File: src/rtl/eqcmp_seq_ctrl.sv
// eqcmp: single-chunk equality comparator, purely combinational.
// Latency: 0 cycles (result valid in the same cycle as the inputs).
// Backpressure: none; it evaluates whatever is on its inputs every cycle.
module eqcmp #(
    parameter int WIDTH = 8
) (
    input  logic [WIDTH-1:0] i_a,
    input  logic [WIDTH-1:0] i_b,
    output logic             o_eq
);

    assign o_eq = (i_a == i_b);

endmodule

// eqcmp_seq_ctrl: wide equality check, one WIDTH-bit chunk per cycle, early exit on first mismatch.
// Latency: done at k+2 cycles after the start edge for a mismatch at chunk k, CHUNKS+1 for a full match.
// Backpressure: start is ignored (not queued) while busy; abort cancels a RUN without a done pulse.
module eqcmp_seq_ctrl #(
    parameter int WIDTH  = 8,
    parameter int CHUNKS = 4
) (
    input  logic                          clk,
    input  logic                          reset,
    input  logic                          start,
    input  logic                          abort,
    input  logic [WIDTH*CHUNKS-1:0]       op_a,
    input  logic [WIDTH*CHUNKS-1:0]       op_b,
    output logic                          busy,
    output logic                          done,
    output logic                          equal,
    output logic [$clog2(CHUNKS)-1:0]     mismatch_idx
);

    localparam int IDX_W = $clog2(CHUNKS);

    localparam logic [1:0] S_IDLE = 2'd0;
    localparam logic [1:0] S_RUN  = 2'd1;
    localparam logic [1:0] S_DONE = 2'd2;

    logic [1:0]                   r_state;
    logic [CHUNKS-1:0][WIDTH-1:0] r_op_a;
    logic [CHUNKS-1:0][WIDTH-1:0] r_op_b;
    logic [IDX_W-1:0]             r_idx;
    logic                         r_equal;
    logic [IDX_W-1:0]             r_mismatch_idx;

    logic [WIDTH-1:0]             w_chunk_a;
    logic [WIDTH-1:0]             w_chunk_b;
    logic                         w_chunk_eq;
    logic                         w_last;

    // The comparator only ever sees the latched copies, so live operand changes are invisible.
    assign w_chunk_a = r_op_a[r_idx];
    assign w_chunk_b = r_op_b[r_idx];
    assign w_last    = (r_idx == IDX_W'(CHUNKS - 1));

    eqcmp #(
        .WIDTH (WIDTH)
    ) u_eqcmp (
        .i_a  (w_chunk_a),
        .i_b  (w_chunk_b),
        .o_eq (w_chunk_eq)
    );

    always_ff @(posedge clk) begin
        if (reset) begin
            r_state        <= S_IDLE;
            r_op_a         <= '0;
            r_op_b         <= '0;
            r_idx          <= '0;
            r_equal        <= 1'b0;
            r_mismatch_idx <= '0;
        end else begin
            case (r_state)
                S_IDLE: begin
                    if (start) begin
                        r_op_a  <= op_a;
                        r_op_b  <= op_b;
                        r_idx   <= '0;
                        r_state <= S_RUN;
                    end
                end
                S_RUN: begin
                    // Abort outranks the compare result and leaves the previous result untouched.
                    if (abort) begin
                        r_state <= S_IDLE;
                    end else if (!w_chunk_eq) begin
                        r_equal        <= 1'b0;
                        r_mismatch_idx <= r_idx;
                        r_state        <= S_DONE;
                    end else if (w_last) begin
                        r_equal        <= 1'b1;
                        r_mismatch_idx <= '0;
                        r_state        <= S_DONE;
                    end else begin
                        r_idx <= r_idx + 1'b1;
                    end
                end
                S_DONE: begin
                    r_state <= S_IDLE;
                end
                default: begin
                    r_state <= S_IDLE;
                end
            endcase
        end
    end

    assign busy         = (r_state != S_IDLE);
    assign done         = (r_state == S_DONE);
    assign equal        = r_equal;
    assign mismatch_idx = r_mismatch_idx;

endmodule

File: config.mk
export PLATFORM = asap7
export DESIGN_NAME = eqcmp_seq_ctrl
export DESIGN_NICKNAME = d
export VERILOG_FILES = /design/src/rtl/eqcmp_seq_ctrl.sv
export SDC_FILE = /design/constraint.sdc
export NUM_CORES = 1
export LEC_CHECK = 0
export BUFFER_PORTS_ARGS = -buffer_cell BUFx2_ASAP7_75t_R
export CAP_MARGIN = 25
export CORE_MARGIN = 2
export CORE_UTILIZATION = 40
export CORNER = TC
export CTS_BUF_LIST = BUFx2_ASAP7_75t_R
export DETAILED_ROUTE_END_ITERATION = 12
export MAX_ROUTING_LAYER = M5
export PLACE_DENSITY = 0.72
export SYNTH_ARGS = -nofsm -noshare
export SYNTH_HDL_FRONTEND = slang
export SYNTH_SLANG_ARGS = --single-unit
File: constraint.sdc
# times in ps, capacitances in fF
create_clock -name clk -period 440 [get_ports clk]
set_input_delay 22 -clock clk [delete_from_list [all_inputs] [get_ports clk]]
set_output_delay 22 -clock clk [all_outputs]
set_load 1 [all_outputs]
File: asap7_excerpts/config.mk
# From asap7/config.mk (excerpt)
# A value set with ?= is a default, which the design's own settings replace.
export DONT_USE_CELLS          = *x1p*_ASAP7* *xp*_ASAP7*
export DONT_USE_CELLS          += SDF* ICG*
export PLACE_DENSITY ?= 0.60
export MIN_ROUTING_LAYER       ?= M2
export MIN_CLK_ROUTING_LAYER   ?= M4
export MAX_ROUTING_LAYER       ?= M7
File: asap7_excerpts/tech.lef
# From asap7/lef/asap7_tech_1x_201209.lef (excerpt)
LAYER M2
  TYPE ROUTING ;
  DIRECTION HORIZONTAL ;
  WIDTH 0.018 ;
  PITCH 0.045 0.036 ;
END M2
LAYER M3
  TYPE ROUTING ;
  DIRECTION VERTICAL ;
  PITCH 0.036 ;
  WIDTH 0.018 ;
END M3
LAYER M4
  TYPE ROUTING ;
  DIRECTION HORIZONTAL ;
  PITCH 0.048 ;
  WIDTH 0.024 ;
END M4
LAYER M5
  TYPE ROUTING ;
  DIRECTION VERTICAL ;
  PITCH 0.048 ;
  WIDTH 0.024 ;
END M5
LAYER M6
  TYPE ROUTING ;
  DIRECTION HORIZONTAL ;
  PITCH 0.064 ;
  WIDTH 0.032 ;
END M6
LAYER M7
  TYPE ROUTING ;
  DIRECTION VERTICAL ;
  PITCH 0.064 ;
  WIDTH 0.032 ;
  TYPE ROUTING ;
  DIRECTION VERTICAL ;
END M7
# From asap7/lef/asap7sc7p5t_28_R_1x_220121a.lef (excerpt)
SITE asap7sc7p5t
  CLASS CORE ;
  SIZE 0.054 BY 0.270 ;
END asap7sc7p5t
File: asap7_excerpts/setRC.tcl
# From asap7/setRC.tcl (excerpt)
# Resistance in kohm and capacitance in fF, per um of wire. Final timing uses extracted values instead.
set_layer_rc -layer M2 -resistance 4.62311E-02 -capacitance 1.84542E-01
set_layer_rc -layer M3 -resistance 3.63251E-02 -capacitance 1.53955E-01
set_layer_rc -layer M4 -resistance 2.03083E-02 -capacitance 1.89434E-01
set_layer_rc -layer M5 -resistance 1.93005E-02 -capacitance 1.71593E-01
set_layer_rc -layer M6 -resistance 1.18619E-02 -capacitance 1.76146E-01
set_layer_rc -layer M7 -resistance 1.25311E-02 -capacitance 1.47030E-01
set_wire_rc -signal -resistance 3.23151E-02 -capacitance 1.73323E-01
set_wire_rc -clock -resistance 5.13971E-02 -capacitance 1.44549E-01
File: asap7_excerpts/cells.lib
/* An excerpt, not the whole library; the values are those that the flow read. It holds, for a
   selection of cell families, the type with the most total area after synthesis of the first run.
   It also covers part of the worst setup path after synthesis of the first run. Delay tables are
   given for some arcs of that path, cut to the rows and columns near its slews and loads. Where
   several tables fit an arc's edges, the slowest sets its delay; tables that set no delay on this
   path are left out. Further tables are examples, with their first few index points only. All files
   have the units and conditions of the first. Everything else is left out. */
/* asap7/lib/NLDM/asap7sc7p5t_AO_RVT_TT_nldm_211120.lib.gz */
library (asap7sc7p5t_AO_RVT_TT_nldm_211120) {
  delay_model : table_lookup;
  capacitive_load_unit (1,ff);
  leakage_power_unit : "1pW";
  time_unit : "1ps";
  voltage_unit : "1V";
  nom_temperature : 25;
  nom_voltage : 0.7;
  operating_conditions (PVT_0P7V_25C) {
    process : 1;
    temperature : 25;
    voltage : 0.7;
  }
  lu_table_template (delay_template_7x7_x1) {
    variable_1 : input_net_transition;
    variable_2 : total_output_net_capacitance;
  }
  cell (AO211x2_ASAP7_75t_R) {
    area : 0.23328;
    leakage_power () {
      value : 187.765;
    }
    pin (Y) {
      direction : output;
      function : "(A1 * A2) + (B) + (C)";
    }
    pin (A1) {
      direction : input;
      capacitance : 0.904652;
    }
    pin (A2) {
      direction : input;
      capacitance : 0.85239;
    }
    pin (B) {
      direction : input;
      capacitance : 0.820134;
    }
    pin (C) {
      direction : input;
      capacitance : 0.859869;
    }
  }
  cell (AOI21x1_ASAP7_75t_R) {
    area : 0.11664;
    pin (Y) {
      direction : output;
      function : "(!A1 * !B) + (!A2 * !B)";
      timing () {
        related_pin : "A1";
        timing_sense : negative_unate;
        timing_type : combinational;
        cell_rise (delay_template_7x7_x1) {
          index_1 ("5, 10, 20");
          index_2 ("0.36, 0.72, 1.44");
          values ( \
            "8.22399, 9.76198, 12.7172", \
            "9.4793, 11.0027, 13.9756", \
            "11.3523, 13.1862, 16.4899" \
          );
        }
      }
    }
    pin (A1) {
      direction : input;
      capacitance : 1.11252;
    }
    pin (A2) {
      direction : input;
      capacitance : 0.963289;
    }
    pin (B) {
      direction : input;
      capacitance : 1.13437;
    }
  }
}
/* asap7/lib/NLDM/asap7sc7p5t_INVBUF_RVT_TT_nldm_220122.lib.gz */
library (asap7sc7p5t_INVBUF_RVT_TT_nldm_211120) {
  lu_table_template (delay_template_7x7_x1) {
    variable_1 : input_net_transition;
    variable_2 : total_output_net_capacitance;
  }
  cell (BUFx12f_ASAP7_75t_R) {
    area : 0.26244;
    pin (Y) {
      direction : output;
      function : "A";
      timing () {
        related_pin : "A";
        timing_sense : positive_unate;
        timing_type : combinational;
        cell_rise (delay_template_7x7_x1) {
          index_1 ("10, 20, 40, 80");
          index_2 ("5.76, 11.52");
          values ( \
            "16.961, 19.547", \
            "20.194, 22.7676", \
            "25.062, 27.7024", \
            "31.7529, 34.5034" \
          );
        }
      }
    }
    pin (A) {
      direction : input;
      capacitance : 2.34288;
    }
  }
}
/* asap7/lib/NLDM/asap7sc7p5t_OA_RVT_TT_nldm_211120.lib.gz */
library (asap7sc7p5t_OA_RVT_TT_nldm_211120) {
  lu_table_template (delay_template_7x7_x1) {
    variable_1 : input_net_transition;
    variable_2 : total_output_net_capacitance;
  }
  cell (OA211x2_ASAP7_75t_R) {
    area : 0.11664;
    leakage_power () {
      value : 158.446;
    }
    pin (Y) {
      direction : output;
      function : "(A1 * B * C) + (A2 * B * C)";
      timing () {
        related_pin : "B";
        timing_sense : positive_unate;
        timing_type : combinational;
        when : "(A1 * A2 * C)";
        cell_fall (delay_template_7x7_x1) {
          index_1 ("5, 10");
          index_2 ("1.44, 2.88, 5.76");
          values ( \
            "35.09, 39.0991, 45.5272", \
            "36.8354, 40.8781, 47.2683" \
          );
        }
      }
    }
    pin (A1) {
      direction : input;
      capacitance : 0.488092;
    }
    pin (A2) {
      direction : input;
      capacitance : 0.516908;
    }
    pin (B) {
      direction : input;
      capacitance : 0.393812;
    }
    pin (C) {
      direction : input;
      capacitance : 0.404454;
    }
  }
}
/* asap7/lib/NLDM/asap7sc7p5t_SEQ_RVT_TT_nldm_220123.lib */
library (asap7sc7p5t_SEQ_RVT_TT_nldm_220123) {
  lu_table_template (delay_template_7x7) {
    variable_1 : input_net_transition;
    variable_2 : total_output_net_capacitance;
  }
  power_lut_template (passive_power_template_7x1) {
    variable_1 : input_transition_time;
  }
  cell (DFFHQNx1_ASAP7_75t_R) {
    area : 0.2916;
    leakage_power () {
      value : 229.737;
    }
    pin (QN) {
      direction : output;
      function : "IQN";
      timing () {
        related_pin : "CLK";
        timing_sense : non_unate;
        timing_type : rising_edge;
        cell_rise (delay_template_7x7) {
          index_1 ("5, 10, 20");
          index_2 ("0.72, 1.44, 2.88");
          values ( \
            "46.8856, 51.7585, 59.6949", \
            "48.6113, 53.4897, 61.4278", \
            "51.8696, 56.7494, 64.6866" \
          );
        }
      }
    }
    pin (CLK) {
      direction : input;
      capacitance : 0.474736;
      internal_power () {
        when : "(!D * !QN)";
        fall_power (passive_power_template_7x1) {
          index_1 ("5, 10");
          values ( \
            "0.573837, 0.570405" \
          );
        }
      }
    }
    pin (D) {
      direction : input;
      capacitance : 0.558822;
    }
    ff (IQN,IQNN) {
      clocked_on : "CLK";
      next_state : "!D";
    }
  }
}
/* asap7/lib/NLDM/asap7sc7p5t_SIMPLE_RVT_TT_nldm_211120.lib.gz */
library (asap7sc7p5t_SIMPLE_RVT_TT_nldm_211120) {
  lu_table_template (delay_template_7x7_x1) {
    variable_1 : input_net_transition;
    variable_2 : total_output_net_capacitance;
  }
  cell (NAND2x1_ASAP7_75t_R) {
    area : 0.08748;
    leakage_power () {
      value : 91.2355;
    }
    pin (Y) {
      direction : output;
      function : "(!A) + (!B)";
    }
    pin (A) {
      direction : input;
      capacitance : 0.990183;
    }
    pin (B) {
      direction : input;
      capacitance : 0.990331;
    }
  }
  cell (OR5x1_ASAP7_75t_R) {
    area : 0.11664;
    pin (Y) {
      direction : output;
      function : "(A) + (B) + (C) + (D) + (E)";
      timing () {
        related_pin : "C";
        timing_sense : positive_unate;
        timing_type : combinational;
        cell_fall (delay_template_7x7_x1) {
          index_1 ("20, 40");
          index_2 ("0.72, 1.44");
          values ( \
            "46.1618, 50.6988", \
            "50.0224, 54.5835" \
          );
        }
      }
    }
    pin (A) {
      direction : input;
      capacitance : 0.516661;
    }
    pin (B) {
      direction : input;
      capacitance : 0.469667;
    }
    pin (C) {
      direction : input;
      capacitance : 0.468006;
    }
    pin (D) {
      direction : input;
      capacitance : 0.468636;
    }
    pin (E) {
      direction : input;
      capacitance : 0.505944;
    }
  }
}
### Cells and area after synthesis of the first run, for the excerpt's cell types

Cells by type
* DFFHQNx1: count 71, area of all instances 20.704 um2
* OA211x2: count 94, area of all instances 10.964 um2
* NAND2x1: count 67, area of all instances 5.861 um2
* AO211x2: count 12, area of all instances 2.799 um2
* BUFx12f: count 4, area of all instances 1.050 um2
* AOI21x1: count 3, area of all instances 0.350 um2
* OR5x1: count 1, area of all instances 0.117 um2
* types not in the excerpt (17): count 129, area of all instances 10.658 um2
* total: count 381, area of all instances 52.503 um2

### Slew, load and delay along the worst setup path after synthesis of the first run

No wires, ideal clock.

* path kind: flip-flop to flip-flop
* launch clock arrival: 0.0 ps

Arcs
* DFFHQNx1: pins CLK -> QN, edge in and out rise -> rise, input slew 0.0 ps, fanout 1, load capacitance 2.34 fF, cell delay 55.0 ps, arrival at the output 55.0 ps
* BUFx12f: pins A -> Y, edge in and out rise -> rise, input slew 32.6 ps, fanout 7, load capacitance 9.92 fF, cell delay 25.1 ps, arrival at the output 80.1 ps
* BUFx12f: pins A -> Y, edge in and out rise -> rise, input slew 13.4 ps, fanout 10, load capacitance 9.89 fF, cell delay 19.9 ps, arrival at the output 100.0 ps
* NAND2x1: pins B -> Y, edge in and out rise -> fall, input slew 12.7 ps, fanout 1, load capacitance 0.39 fF, cell delay 7.6 ps, arrival at the output 107.7 ps
* OA211x2: pins B -> Y, edge in and out fall -> fall, input slew 8.9 ps, fanout 2, load capacitance 1.67 fF, cell delay 37.1 ps, arrival at the output 144.8 ps
* OR4x1: pins D -> Y, edge in and out fall -> fall, input slew 16.4 ps, fanout 2, load capacitance 1.76 fF, cell delay 44.4 ps, arrival at the output 189.2 ps
* AO211x2: pins A2 -> Y, edge in and out fall -> fall, input slew 21.3 ps, fanout 1, load capacitance 0.55 fF, cell delay 25.5 ps, arrival at the output 214.7 ps
* OR4x1: pins C -> Y, edge in and out fall -> fall, input slew 8.2 ps, fanout 6, load capacitance 3.08 fF, cell delay 48.1 ps, arrival at the output 262.8 ps
* OR5x1: pins C -> Y, edge in and out fall -> fall, input slew 30.0 ps, fanout 1, load capacitance 1.11 fF, cell delay 50.6 ps, arrival at the output 313.3 ps
* AOI21x1: pins A1 -> Y, edge in and out fall -> rise, input slew 19.2 ps, fanout 1, load capacitance 0.56 fF, cell delay 12.2 ps, arrival at the output 325.5 ps

* arrival: 325.5 ps
* data required time: 419.0 ps
* setup slack: 93.5 ps

==> flow_summary_export.csv, run 1 <==
group,metric,value,unit
outcome,run_status,"finished with violations",
outcome,violations,"max-slew violations",
clock_network,cts_setup_buffers,0,
synthesis,yosysSeqAreaShare,0.394,
synthesis,yosys.area_share.xor_xnor,0,
run,maxCapViolations,0,
clock_network,cts_resized,0,
power,p_sw_frac,0.280,
synthesis,synthAdderAreaFrac,0,
timing,whs,11.7,ps
timing,relSlewSlack,-0.0391,
synthesis,syn_inst,381,
routing,wire_per_inst,1.84,um
routing,drtIter0Drc,157,
placed_design,dpl_cell_area,57.6,um^2
synthesis,syn_area,52.5,um^2
worst_setup_path,worstSetupStartpointType,"register",
worst_setup_path,worst-path-max-fanout,28,
power,ir_drop,2.01,mV
clock_network,cts.sinks,71,
timing,worst_pin_slew,333,ps
routing,num_vias,4199,
final_layout,drive_gt1_frac,0.646,
routing,wl,1.21,mm
timing,setup_violations,0,
routing,route.m3.wl,554,um
final_layout,postLayoutCellArea,68.5,um^2
synthesis,synth_simple_gate_area_frac,0.199,
timing,fin_tns_setup,0,ps
floorplanning,die_height,15.5,um
power,power_density,6130,nW/um^2
synthesis,synth_comb_area_leader,"compound AO/OA/AOI/OAI gates",
timing,finClkSkew,6.67,ps
routing,drc,0,
clock_network,cts_buffer_depth,2,
global_route,grt_use_total,0.0796,
floorplanning,start_util,0.416,
final_layout,final_cell_mix,"218 x BUFx2, 94 x OA211x2, 70 x DFFHQNx1",
power,p_sw,0.118,mW
timing,period_share,0.889,
final_layout,final_common_cell,"BUFx2",
worst_setup_path,crit_path_end_kind,"register",
timing,fmax,2560,MHz
floorplanning,dieArea,239,um^2
timing,finalHoldViolCount,0,
power,seq_power_share,0.518,
timing,timing.final.crit_period,391,ps
global_route,grt_pass1_vias,3975,
global_route,grt_start_max_net_pins,107,
clock_network,clk_pin_slew,35,ps
hold_path,worstHoldPathType,"in -> reg",
final_layout,n_fill_cell,663,
routing,drt-pass1-iter-count,4,
routing,wl_m4,105,um
worst_setup_path,worstSetupPathType,"reg -> reg",
clock_network,cts_root_buffer,"BUFx2",
clock_network,cts_inserted_buffers,9,
power,clock_power_share,0.230,
power,p_int,0.302,mW
routing,vias_per_cell,6.37,
timing,rsz0062_at_grt,"false",
worst_setup_path,required,491,ps
clock_network,worstSkewPairLatency,66,ps
final_layout,nNetsFinal,640,
synthesis,synth-warning-count,1,
placed_design,place_congestion,0.661,
floorplanning,dieWidth,15.5,um
synthesis,synth_seq_cells,71,
floorplanning,num_io_pins,73,
global_route,grt-ovfl-total,0,
synthesis,avgSynthCellArea,0.138,um^2
synthesis,synthesis.nets,449,
synthesis,synthDistinctLibCells,24,
power,p_comb_frac,0.252,
timing,maxSlewViolCount,23,
floorplanning,rows,41,
synthesis,synth_compound_area_frac,0.320,
power,leakagePower,56.9,nW
floorplanning,core,126,um^2
placed_design,port_buffers,72,
routing,wl_m2,486,um
power,p_total,0.420,mW
placed_design,dp_hpwl,836,um
clock_network,tritoncts,"done",
final_layout,area_growth_syn_to_layout,30.5,%
final_layout,post-route-util,0.543,
routing,ant_nets,0,
worst_setup_path,critPathArrivalTime,443,ps
global_route,grt_pass1_wl,1.90,mm
clock_network,htree_levels,3,
final_layout,diodes,0,
-- synth_stat cells (all sizes together) --
master   n  area (um^2)
OA211   94         11.0
DFFHQN  71         20.7
INV     33         1.46
OAI21    1        0.117
AND2    10        0.875
OAI22    4        0.583
AO221    1        0.146
OR3      4        0.350
OR5      1        0.117
NAND2   67         5.86
AO211   12         2.80
AOI211   8         1.40
AND3     2        0.175
AO21     3        0.262
BUF     31         3.08
OR4      5        0.510
AOI21    3        0.350
OR2     26         2.27
OA21     2        0.204
NOR2     2        0.175
AND4     1        0.102
-- timing repair --
item,CTS,global route
endpoints found under the setup margin,0,0
hold endpoints to repair,70,15
hold buffers,107,27
-- final cells by class --
class                   instances  area [um^2]  area share
multi-input cells             246         27.3       0.398
flip-flops and latches         71         20.7       0.302
repair buffers                211         15.5       0.226
well taps                      82         2.39      0.0349
inverters                      33         1.46      0.0213
clock buffers                  12        0.875      0.0128
clock inverters                 4        0.292     0.00426
-- power by group through the flow --
stage	clock network, mW	registers (mW)	logic, mW
floorplan	0	0.224	0.0693
global placement	0	0.226	0.0832
detailed placement	0	0.225	0.0840
CTS	0.0982	0.217	0.100
global route	0.104	0.218	0.110
finish	0.0966	0.217	0.106
-- critical path, stage by stage, from the launching register on --
cell and delay (ps):
DFFHQNx2 64, BUFx3 50, INVx2 40, AO211x2 33, OA211x2 41, AO211x2 25
OR4x1 52, OR5x1 53, AOI21x1 13
-- logic make-up after synthesis --
| group | after synthesis |
|---|---|
| AO/OA/AOI/OAI | 128 |
| buffers and inverters | 64 |
| flip-flops | 71 |
| AND/OR/NAND/NOR | 118 |
-- routing by layer --
layer,global-route usage,up-vias,part of all wire
M6,-,0,0
M4,0.0270,46,0.087
M7,-,-,0
M3,0.112,203,0.46
M1,-,1733,-
M2,0.132,2217,0.40
M5,0.0289,0,0.053
-- registers in the layout, indices dropped and copies added, names as in the netlist --
register,cells
r_op_b,32
equal,1
mismatch_idx,2
r_state,2
r_op_a,32
r_idx,2
-- per-stage QoR --
step	instances	setup WS, ps
after floorplan	381	93.5
final	659	48.7
after global placement	509	66.2
after CTS	632	51.0
after detailed placement	509	56.8
after global routing	659	36.7
-- path summary, 6_finish.rpt --
kind                               from                    end  cells past startpoint  slack, ps
setup / recovery  r_idx[0]$_SDFFE_PP0P_  r_idx[1]$_SDFFE_PP0P_                      8         49
hold / removal                    reset     equal$_SDFFE_PP0P_                      5         12
setup reg to reg  r_idx[0]$_SDFFE_PP0P_  r_idx[1]$_SDFFE_PP0P_                      8         49
hold reg to reg      equal$_SDFFE_PP0P_     equal$_SDFFE_PP0P_                      2         69
Note: power is estimated with default switching activity, not from simulation.
==> inputs of run 2 (changes only) <==
--- a/config.mk
+++ b/config.mk
@@ -5,6 +5,7 @@
 export SDC_FILE = /design/constraint.sdc
 export NUM_CORES = 1
 export LEC_CHECK = 0
+export ABC_AREA = 1
 export BUFFER_PORTS_ARGS = -buffer_cell BUFx2_ASAP7_75t_R
 export CAP_MARGIN = 25
 export CORE_MARGIN = 2
@@ -13,7 +14,7 @@
 export CTS_BUF_LIST = BUFx2_ASAP7_75t_R
 export DETAILED_ROUTE_END_ITERATION = 12
 export MAX_ROUTING_LAYER = M5
-export PLACE_DENSITY = 0.72
+export PLACE_DENSITY = 0.71
 export SYNTH_ARGS = -nofsm -noshare
 export SYNTH_HDL_FRONTEND = slang
 export SYNTH_SLANG_ARGS = --single-unit
==> run 2 against run 1 <==
  * The flow now finishes without violations
  * Power fell by 0.42%
  * Via count shrank 0.71%
  * Sequential power barely moved
  * Synthesized cell count rose by 21%
  * Clock-buffer cell count down 3
  * Wire length is 2.2% lower
  * Utilization decreased by 3.4 points
  * First-iteration DRC count decreased by 17%
  * Register-to-register slack gained 25 ps
  * Fmax grew 6.7%
  * Global-route usage down 0.82 points
  * Largest cell class unchanged
==> flow_summary_export.csv, run 2 <==
group,metric,value,unit
synthesis,syn_area,58.6,um^2
timing,period_share,0.833,
timing,setup_violations,0,
global_route,grt_pass1_wl,1.84,mm
synthesis,yosysMostFrequentCell,"NOR2x1",
synthesis,avgSynthCellArea,0.127,um^2
outcome,run_status,"finished clean",
synthesis,synth_commonest_cells,"122 x NOR2x1, 71 x DFFHQNx1, 65 x AND2x2, 64 x AO21x1, 35 x OAI21x1",
clock_network,cts_setup_buffers,0,
floorplanning,die_height,16.1,um
final_layout,ff_latch_area,20.7,um^2
synthesis,yosysSeqAreaShare,0.354,
placed_design,place_congestion,0.576,
worst_setup_path,worst-path-max-fanout,15,
run,maxCapViolations,0,
timing,rsz0062_at_grt,"false",
clock_network,cts_inserted_buffers,9,
worst_setup_path,required,497,ps
clock_network,htree_levels,3,
timing,finClkSkew,6.31,ps
floorplanning,dieArea,259,um^2
final_layout,final_cell_mix,"198 x BUFx2, 122 x NOR2x1, 70 x DFFHQNx1",
timing,maxSlewViolCount,0,
worst_setup_path,critPathSlowestCell,"DFFHQNx2",
floorplanning,num_io_pins,73,
power,ir_drop,1.58,mV
floorplanning,dieWidth,16.1,um
final_layout,diodes,0,
timing,relSlewSlack,0.290,
synthesis,synthTopCellsByArea,"DFFHQNx1 35%, NOR2x1 18%, AND2x2 9.7%, AO21x1 9.6%, OAI21x1 7.0%",
placed_design,dp_hpwl,842,um
final_layout,final_common_cell,"BUFx2",
synthesis,synthesis.nets,529,
global_route,grt_use_total,0.0714,
routing,drtIter0Drc,130,
routing,wire_per_inst,1.63,um
final_layout,multiInputGateArea,33.4,um^2
power,p_total,0.418,mW
routing,num_vias,4169,
power,leakagePower,62.5,nW
floorplanning,core,143,um^2
worst_setup_path,cp_slowest_stage_delay,101,ps
synthesis,syn_inst,461,
power,power_density,5740,nW/um^2
final_layout,post-route-util,0.509,
clock_network,cts_resized,0,
synthesis,synth-warning-count,1,
routing,drt-pass1-iter-count,4,
synthesis,synth_seq_cells,71,
synthesis,ys.flop_type,"DFFHQNx1",
floorplanning,start_util,0.409,
routing,drc,0,
clock_network,hold_buffers,67,
clock_network,worstSkewPairLatency,66,ps
final_layout,nNetsFinal,702,
synthesis,async_flop_share,0,
routing,vias_per_cell,5.73,
worst_setup_path,worstSetupPathType,"reg -> reg",
final_layout,drive_gt1_frac,0.476,
routing,wl,1.18,mm
worst_setup_path,worstSetupStartpointType,"register",
timing,timing.final.crit_period,367,ps
worst_setup_path,critPathArrivalTime,423,ps
worst_setup_path,crit_path_end_kind,"register",
timing,finalHoldViolCount,0,
timing,fin_tns_setup,0,ps
placed_design,port_buffers,72,
routing,ant_nets,0,
floorplanning,rows,44,
synthesis,yosysTopAreaCell,"DFFHQNx1",
global_route,grt_pass1_vias,3942,
clock_network,cts_root_buffer,"BUFx2",
clock_network,cts_buffer_depth,2,
hold_path,worstHoldPathType,"in -> reg",
worst_setup_path,path_cells,"BUFx3 -> NOR2x1 -> OAI21x1 -> NAND2x1 -> XOR2x1 -> NOR2x2 -> NAND2x2 -> NOR2x1 -> AOI21x1 -> NAND2x1 -> AOI21x1",
synthesis,synthDistinctLibCells,24,
clock_network,tritoncts,"done",
synthesis,synth.top_cell.area_share,0.354,
timing,fmax,2730,MHz
final_layout,reg_top3,"r_op_a x32, r_op_b x32",
global_route,grt-ovfl-total,0,
global_route,grt_start_max_net_pins,84,
final_layout,area_growth_syn_to_layout,24.4,%
timing,worst_pin_slew,227,ps
final_layout,n_fill_cell,721,
clock_network,cts.sinks,71,
clock_network,clk_pin_slew,37,ps
==> run 2: final cells by class <==
type,count,share of cell area
clock buffers,9,0.00901
clock inverters,7,0.00560
inverters,11,0.0104
multi-input cells,347,0.459
flip-flops and latches,71,0.284
well taps,88,0.0352
repair buffers,194,0.197
==> run 2: worst max-delay path: cells and delay by family, from the launching register on <==
kind	cells	cell delay, ps
AO/OA/AOI/OAI	3	54
XOR/XNOR	1	31
buffers and inverters	1	53
flip-flops	1	101
AND/OR/NAND/NOR	6	111
==> run 2: cells by family after synthesis <==
| group | count (synthesis) | share of synthesized area |
|---|---|---|
| xor gates and xnor gates | 8 | 0.0222 |
| buffers and inverters | 43 | 0.0759 |
| and+or+nand+nor | 232 | 0.366 |
| DFF | 71 | 0.354 |
| AOI/OAI and AO/OA | 107 | 0.182 |
==> run 2: worst paths after layout <==
check                         from                      end  slack, ps  cells past startpoint
max reg2reg  r_idx[0]$_SDFFE_PP0P_    r_idx[0]$_SDFFE_PP0P_         73                     11
min reg2reg     equal$_SDFFE_PP0P_       equal$_SDFFE_PP0P_         59                      1
min                       op_b[24]  r_op_b[24]$_SDFFE_PP0P_          6                      4
max          r_idx[0]$_SDFFE_PP0P_    r_idx[0]$_SDFFE_PP0P_         73                     11
==> run 2: through the flow <==
stage               instance area [um^2]  hold slack [ps]  cells  worst slack (ps)
floorplan                           58.6             46.7    461               135
global placement                    63.2             51.6    594              87.0
detailed placement                  63.2             51.6    594              79.5
CTS                                 69.2            0.250    677              78.2
global route                        72.8            0.470    727              64.6
finish                              72.8             6.19    727              73.3
==> run 2: per-layer routing <==
metal	track usage	vias up	routed length, um
M7	-	-	0
M6	-	0	0
M5	0.0250	0	61
M4	0.0192	50	80
M3	0.0989	151	538
M2	0.126	2165	502
M1	-	1803	-
==> run 2: where the power goes <==
group	internal, mW	switching (mW)
registers	0.204	0.0118
logic	0.0603	0.0502
clock network	0.0245	0.0667
==> inputs of run 3 (changes only) <==
--- a/config.mk
+++ b/config.mk
@@ -5,7 +5,7 @@
 export SDC_FILE = /design/constraint.sdc
 export NUM_CORES = 1
 export LEC_CHECK = 0
-export ABC_AREA = 1
+export ABC_AREA = 0
 export BUFFER_PORTS_ARGS = -buffer_cell BUFx2_ASAP7_75t_R
 export CAP_MARGIN = 25
 export CORE_MARGIN = 2
@@ -14,7 +14,7 @@
 export CTS_BUF_LIST = BUFx2_ASAP7_75t_R
 export DETAILED_ROUTE_END_ITERATION = 12
 export MAX_ROUTING_LAYER = M5
-export PLACE_DENSITY = 0.71
+export PLACE_DENSITY = 0.74
 export SYNTH_ARGS = -nofsm -noshare
 export SYNTH_HDL_FRONTEND = slang
 export SYNTH_SLANG_ARGS = --single-unit
==> constraint.sdc (replaced) <==
# times in ps, capacitances in fF
create_clock -name clk -period 300 [get_ports clk]
set_input_delay 15 -clock clk [delete_from_list [all_inputs] [get_ports clk]]
set_output_delay 15 -clock clk [all_outputs]
set_load 1 [all_outputs]
==> run 3 against run 2 <==
  * The flow now finishes with violations (negative setup slack)
  * Cell area rose by 1.3%
  * Sequential share of layout area down 0.37 points
  * Non-clock buffer count rose by 75
  * Clock-buffer cell count rose by 3
  * First-iteration DRC count increased by 24%
  * Utilization grew 7.6 points
  * Sequential cell count unchanged
  * Critical endpoint is now r_idx[1]$_SDFFE_PP0P_
  * Largest cell class unchanged
==> flow_summary_export.csv, run 3 (synthesis gave the netlist of run 1 again) <==
group,metric,value,unit
outcome,run_status,"finished with violations",
outcome,violations,"negative setup slack",
clock_network,cts_inserted_buffers,9,
hold_path,whs_endpoint,"r_op_a[16]$_SDFFE_PP0P_",
global_route,grt_pass1_vias,4248,
worst_setup_path,worstSetupPathType,"reg -> reg",
worst_setup_path,path_cells,"BUFx6f -> NAND2x1 -> OA211x2 -> OR4x1 -> AO211x2 -> OR4x1 -> OR5x1 -> AOI21x1",
floorplanning,rows,41,
final_layout,reg_top3,"r_op_a x32, r_op_b x32",
floorplanning,num_io_pins,73,
routing,wl,1.27,mm
global_route,grt_pass1_wl,2.01,mm
timing,timing.final.crit_period,355,ps
timing,fin_tns_setup,-345,ps
final_layout,nNetsFinal,698,
clock_network,cts.sinks,71,
worst_setup_path,critPathArrivalTime,406,ps
power,p_total,0.631,mW
clock_network,clk_pin_slew,36,ps
final_layout,final_common_cell,"BUFx2",
timing,finClkSkew,6.34,ps
global_route,grt-ovfl-total,0,
timing,worst_pin_slew,111,ps
worst_setup_path,regToRegSetupSlack,-55,ps
power,p_sw_frac,0.279,
placed_design,place_congestion,0.654,
routing,drc,0,
routing,drtIter0Drc,161,
worst_setup_path,required,352,ps
power,power_density,8550,nW/um^2
timing,fmax,2820,MHz
worst_setup_path,critPathSlowestCell,"DFFHQNx2",
floorplanning,dieWidth,15.5,um
power,p_int,0.455,mW
hold_path,min_from,"op_a[16]",
worst_setup_path,worstSetupStartpointType,"register",
floorplanning,die_height,15.5,um
global_route,grt_start_max_net_pins,59,
hold_path,worstHoldPathType,"in -> reg",
final_layout,n_fill_cell,672,
floorplanning,dieArea,239,um^2
clock_network,cts_root_buffer,"BUFx2",
timing,setup_slack,-54.8,ps
timing,relSlewSlack,0.653,
final_layout,drive_gt1_frac,0.680,
worst_setup_path,path_buf_inv,1,
power,p_sw,0.176,mW
final_layout,postLayoutCellArea,73.8,um^2
placed_design,dp_cells,558,
worst_setup_path,worst-path-max-fanout,24,
power,seq_power_share,0.504,
clock_network,worstSkewPairLatency,67,ps
placed_design,dp_hpwl,901,um
power,leakagePower,66.3,nW
final_layout,diodes,0,
timing,rsz0062_at_grt,"true",
worst_setup_path,crit_path_end_kind,"register",
final_layout,area_growth_syn_to_layout,40.5,%
final_layout,final_cell_mix,"227 x BUFx2, 94 x OA211x2, 70 x DFFHQNx1",
timing,setup_violations,7,
power,p_comb_frac,0.272,
worst_setup_path,crit_family,"simple AND/OR/NAND/NOR gates",
worst_setup_path,cp_slowest_stage_delay,70,ps
run,maxCapViolations,0,
clock_network,cts_setup_buffers,0,
global_route,grt_use_total,0.0842,
worst_setup_path,worstRegToRegCells,8,
hold_path,hold_depth,4,
worst_setup_path,r2r_start,"r_idx[0]$_SDFFE_PP0P_",
final_layout,fin_cells,717,
routing,num_vias,4435,
timing,period_share,1.18,
clock_network,tritoncts,"done",
clock_network,cts_buffer_depth,2,
floorplanning,core,126,um^2
routing,drt-pass1-iter-count,4,
timing,finalHoldViolCount,0,
timing,maxSlewViolCount,0,
placed_design,port_buffers,72,
worst_setup_path,path_common_cell,"OR4x1",
floorplanning,start_util,0.416,
routing,ant_nets,0,
power,ir_drop,3.24,mV
routing,vias_per_cell,6.19,
worst_setup_path,reg2reg_to,"r_idx[1]$_SDFFE_PP0P_",
placed_design,dpl_cell_area,62.2,um^2
power,clock_power_share,0.224,
clock_network,htree_levels,3,
routing,wire_per_inst,1.77,um
run 3: cell types whose count changed in the layout (fill, tap and decap cells not counted), moves of 45 or more:
cell	previous run	this run
NOR2x1	122	2
OA211x2	0	94
AO21x1	64	3
AND2x2	65	10
BUFx3	3	48
NAND2x1	22	67
run 3: worst max path at each step:
stage / end / slack, ps / cells past startpoint / startpoint
floorplan: r_idx[1]$_SDFFE_PP0P_ / -45 / 9 / r_idx[0]$_SDFFE_PP0P_
global placement: equal$_SDFFE_PP0P_ / -43 / 9 / r_idx[0]$_SDFFE_PP0P_
detailed placement: equal$_SDFFE_PP0P_ / -48 / 9 / r_idx[0]$_SDFFE_PP0P_
CTS: equal$_SDFFE_PP0P_ / -53 / 9 / r_idx[0]$_SDFFE_PP0P_
global route: equal$_SDFFE_PP0P_ / -61 / 9 / r_idx[0]$_SDFFE_PP0P_
finish: r_idx[1]$_SDFFE_PP0P_ / -55 / 8 / r_idx[0]$_SDFFE_PP0P_
run 3: layer usage:
metal	routed length, um	global-route usage	up-vias
M1	-	-	1849
M2	518	0.144	2327
M3	573	0.114	205
M4	107	0.0306	54
M5	72	0.0297	0
M6	0	-	0
M7	0	-	-
run 3: power groups by stage:
stage / clock (mW) / sequential, mW / combinational (mW)
6_report: 0.141 / 0.318 / 0.172
5_1_grt: 0.152 / 0.319 / 0.180
4_1_cts: 0.144 / 0.318 / 0.165
3_5_place_dp: 0 / 0.330 / 0.139
3_3_place_gp: 0 / 0.330 / 0.138
2_1_floorplan: 0 / 0.328 / 0.102
run 3: per-stage QoR:
stage	util	worst slack (ps)	hold slack, ps
final	0.585	-54.8	7.65
after global routing	0.585	-60.7	0.156
after CTS	0.569	-52.5	-27.0
after detailed placement	0.493	-48.0	39.1
after global placement	0.493	-43.3	38.6
after floorplan	-	-45.2	34.4
run 3: final cells by class:
| cell class | count | area [um^2] | area share |
|---|---|---|---|
| Inverter | 33 | 1.46 | 0.0198 |
| Tap cell | 82 | 2.39 | 0.0324 |
| Timing Repair Buffer | 269 | 20.8 | 0.282 |
| Clock inverter | 4 | 0.262 | 0.00356 |
| Sequential cell | 71 | 20.7 | 0.281 |
| Multi-Input combinational cell | 246 | 27.3 | 0.370 |
| Clock buffer | 12 | 0.875 | 0.0119 |
run 3: timing repair:
| action | CTS | global route |
|---|---|---|
| hold endpoints to repair | 70 | 18 |
| endpoints found under the setup margin | 7 | 7 |
| pin swaps | 0 | 0 |
| hold buffers | 116 | 27 |
| gates resized for setup | 2 | 0 |
run 3: tightest hold or removal path, cell delays in order:
cell     delay, ps
BUFx2           15
BUFx2           17
BUFx2           17
OA211x2         30
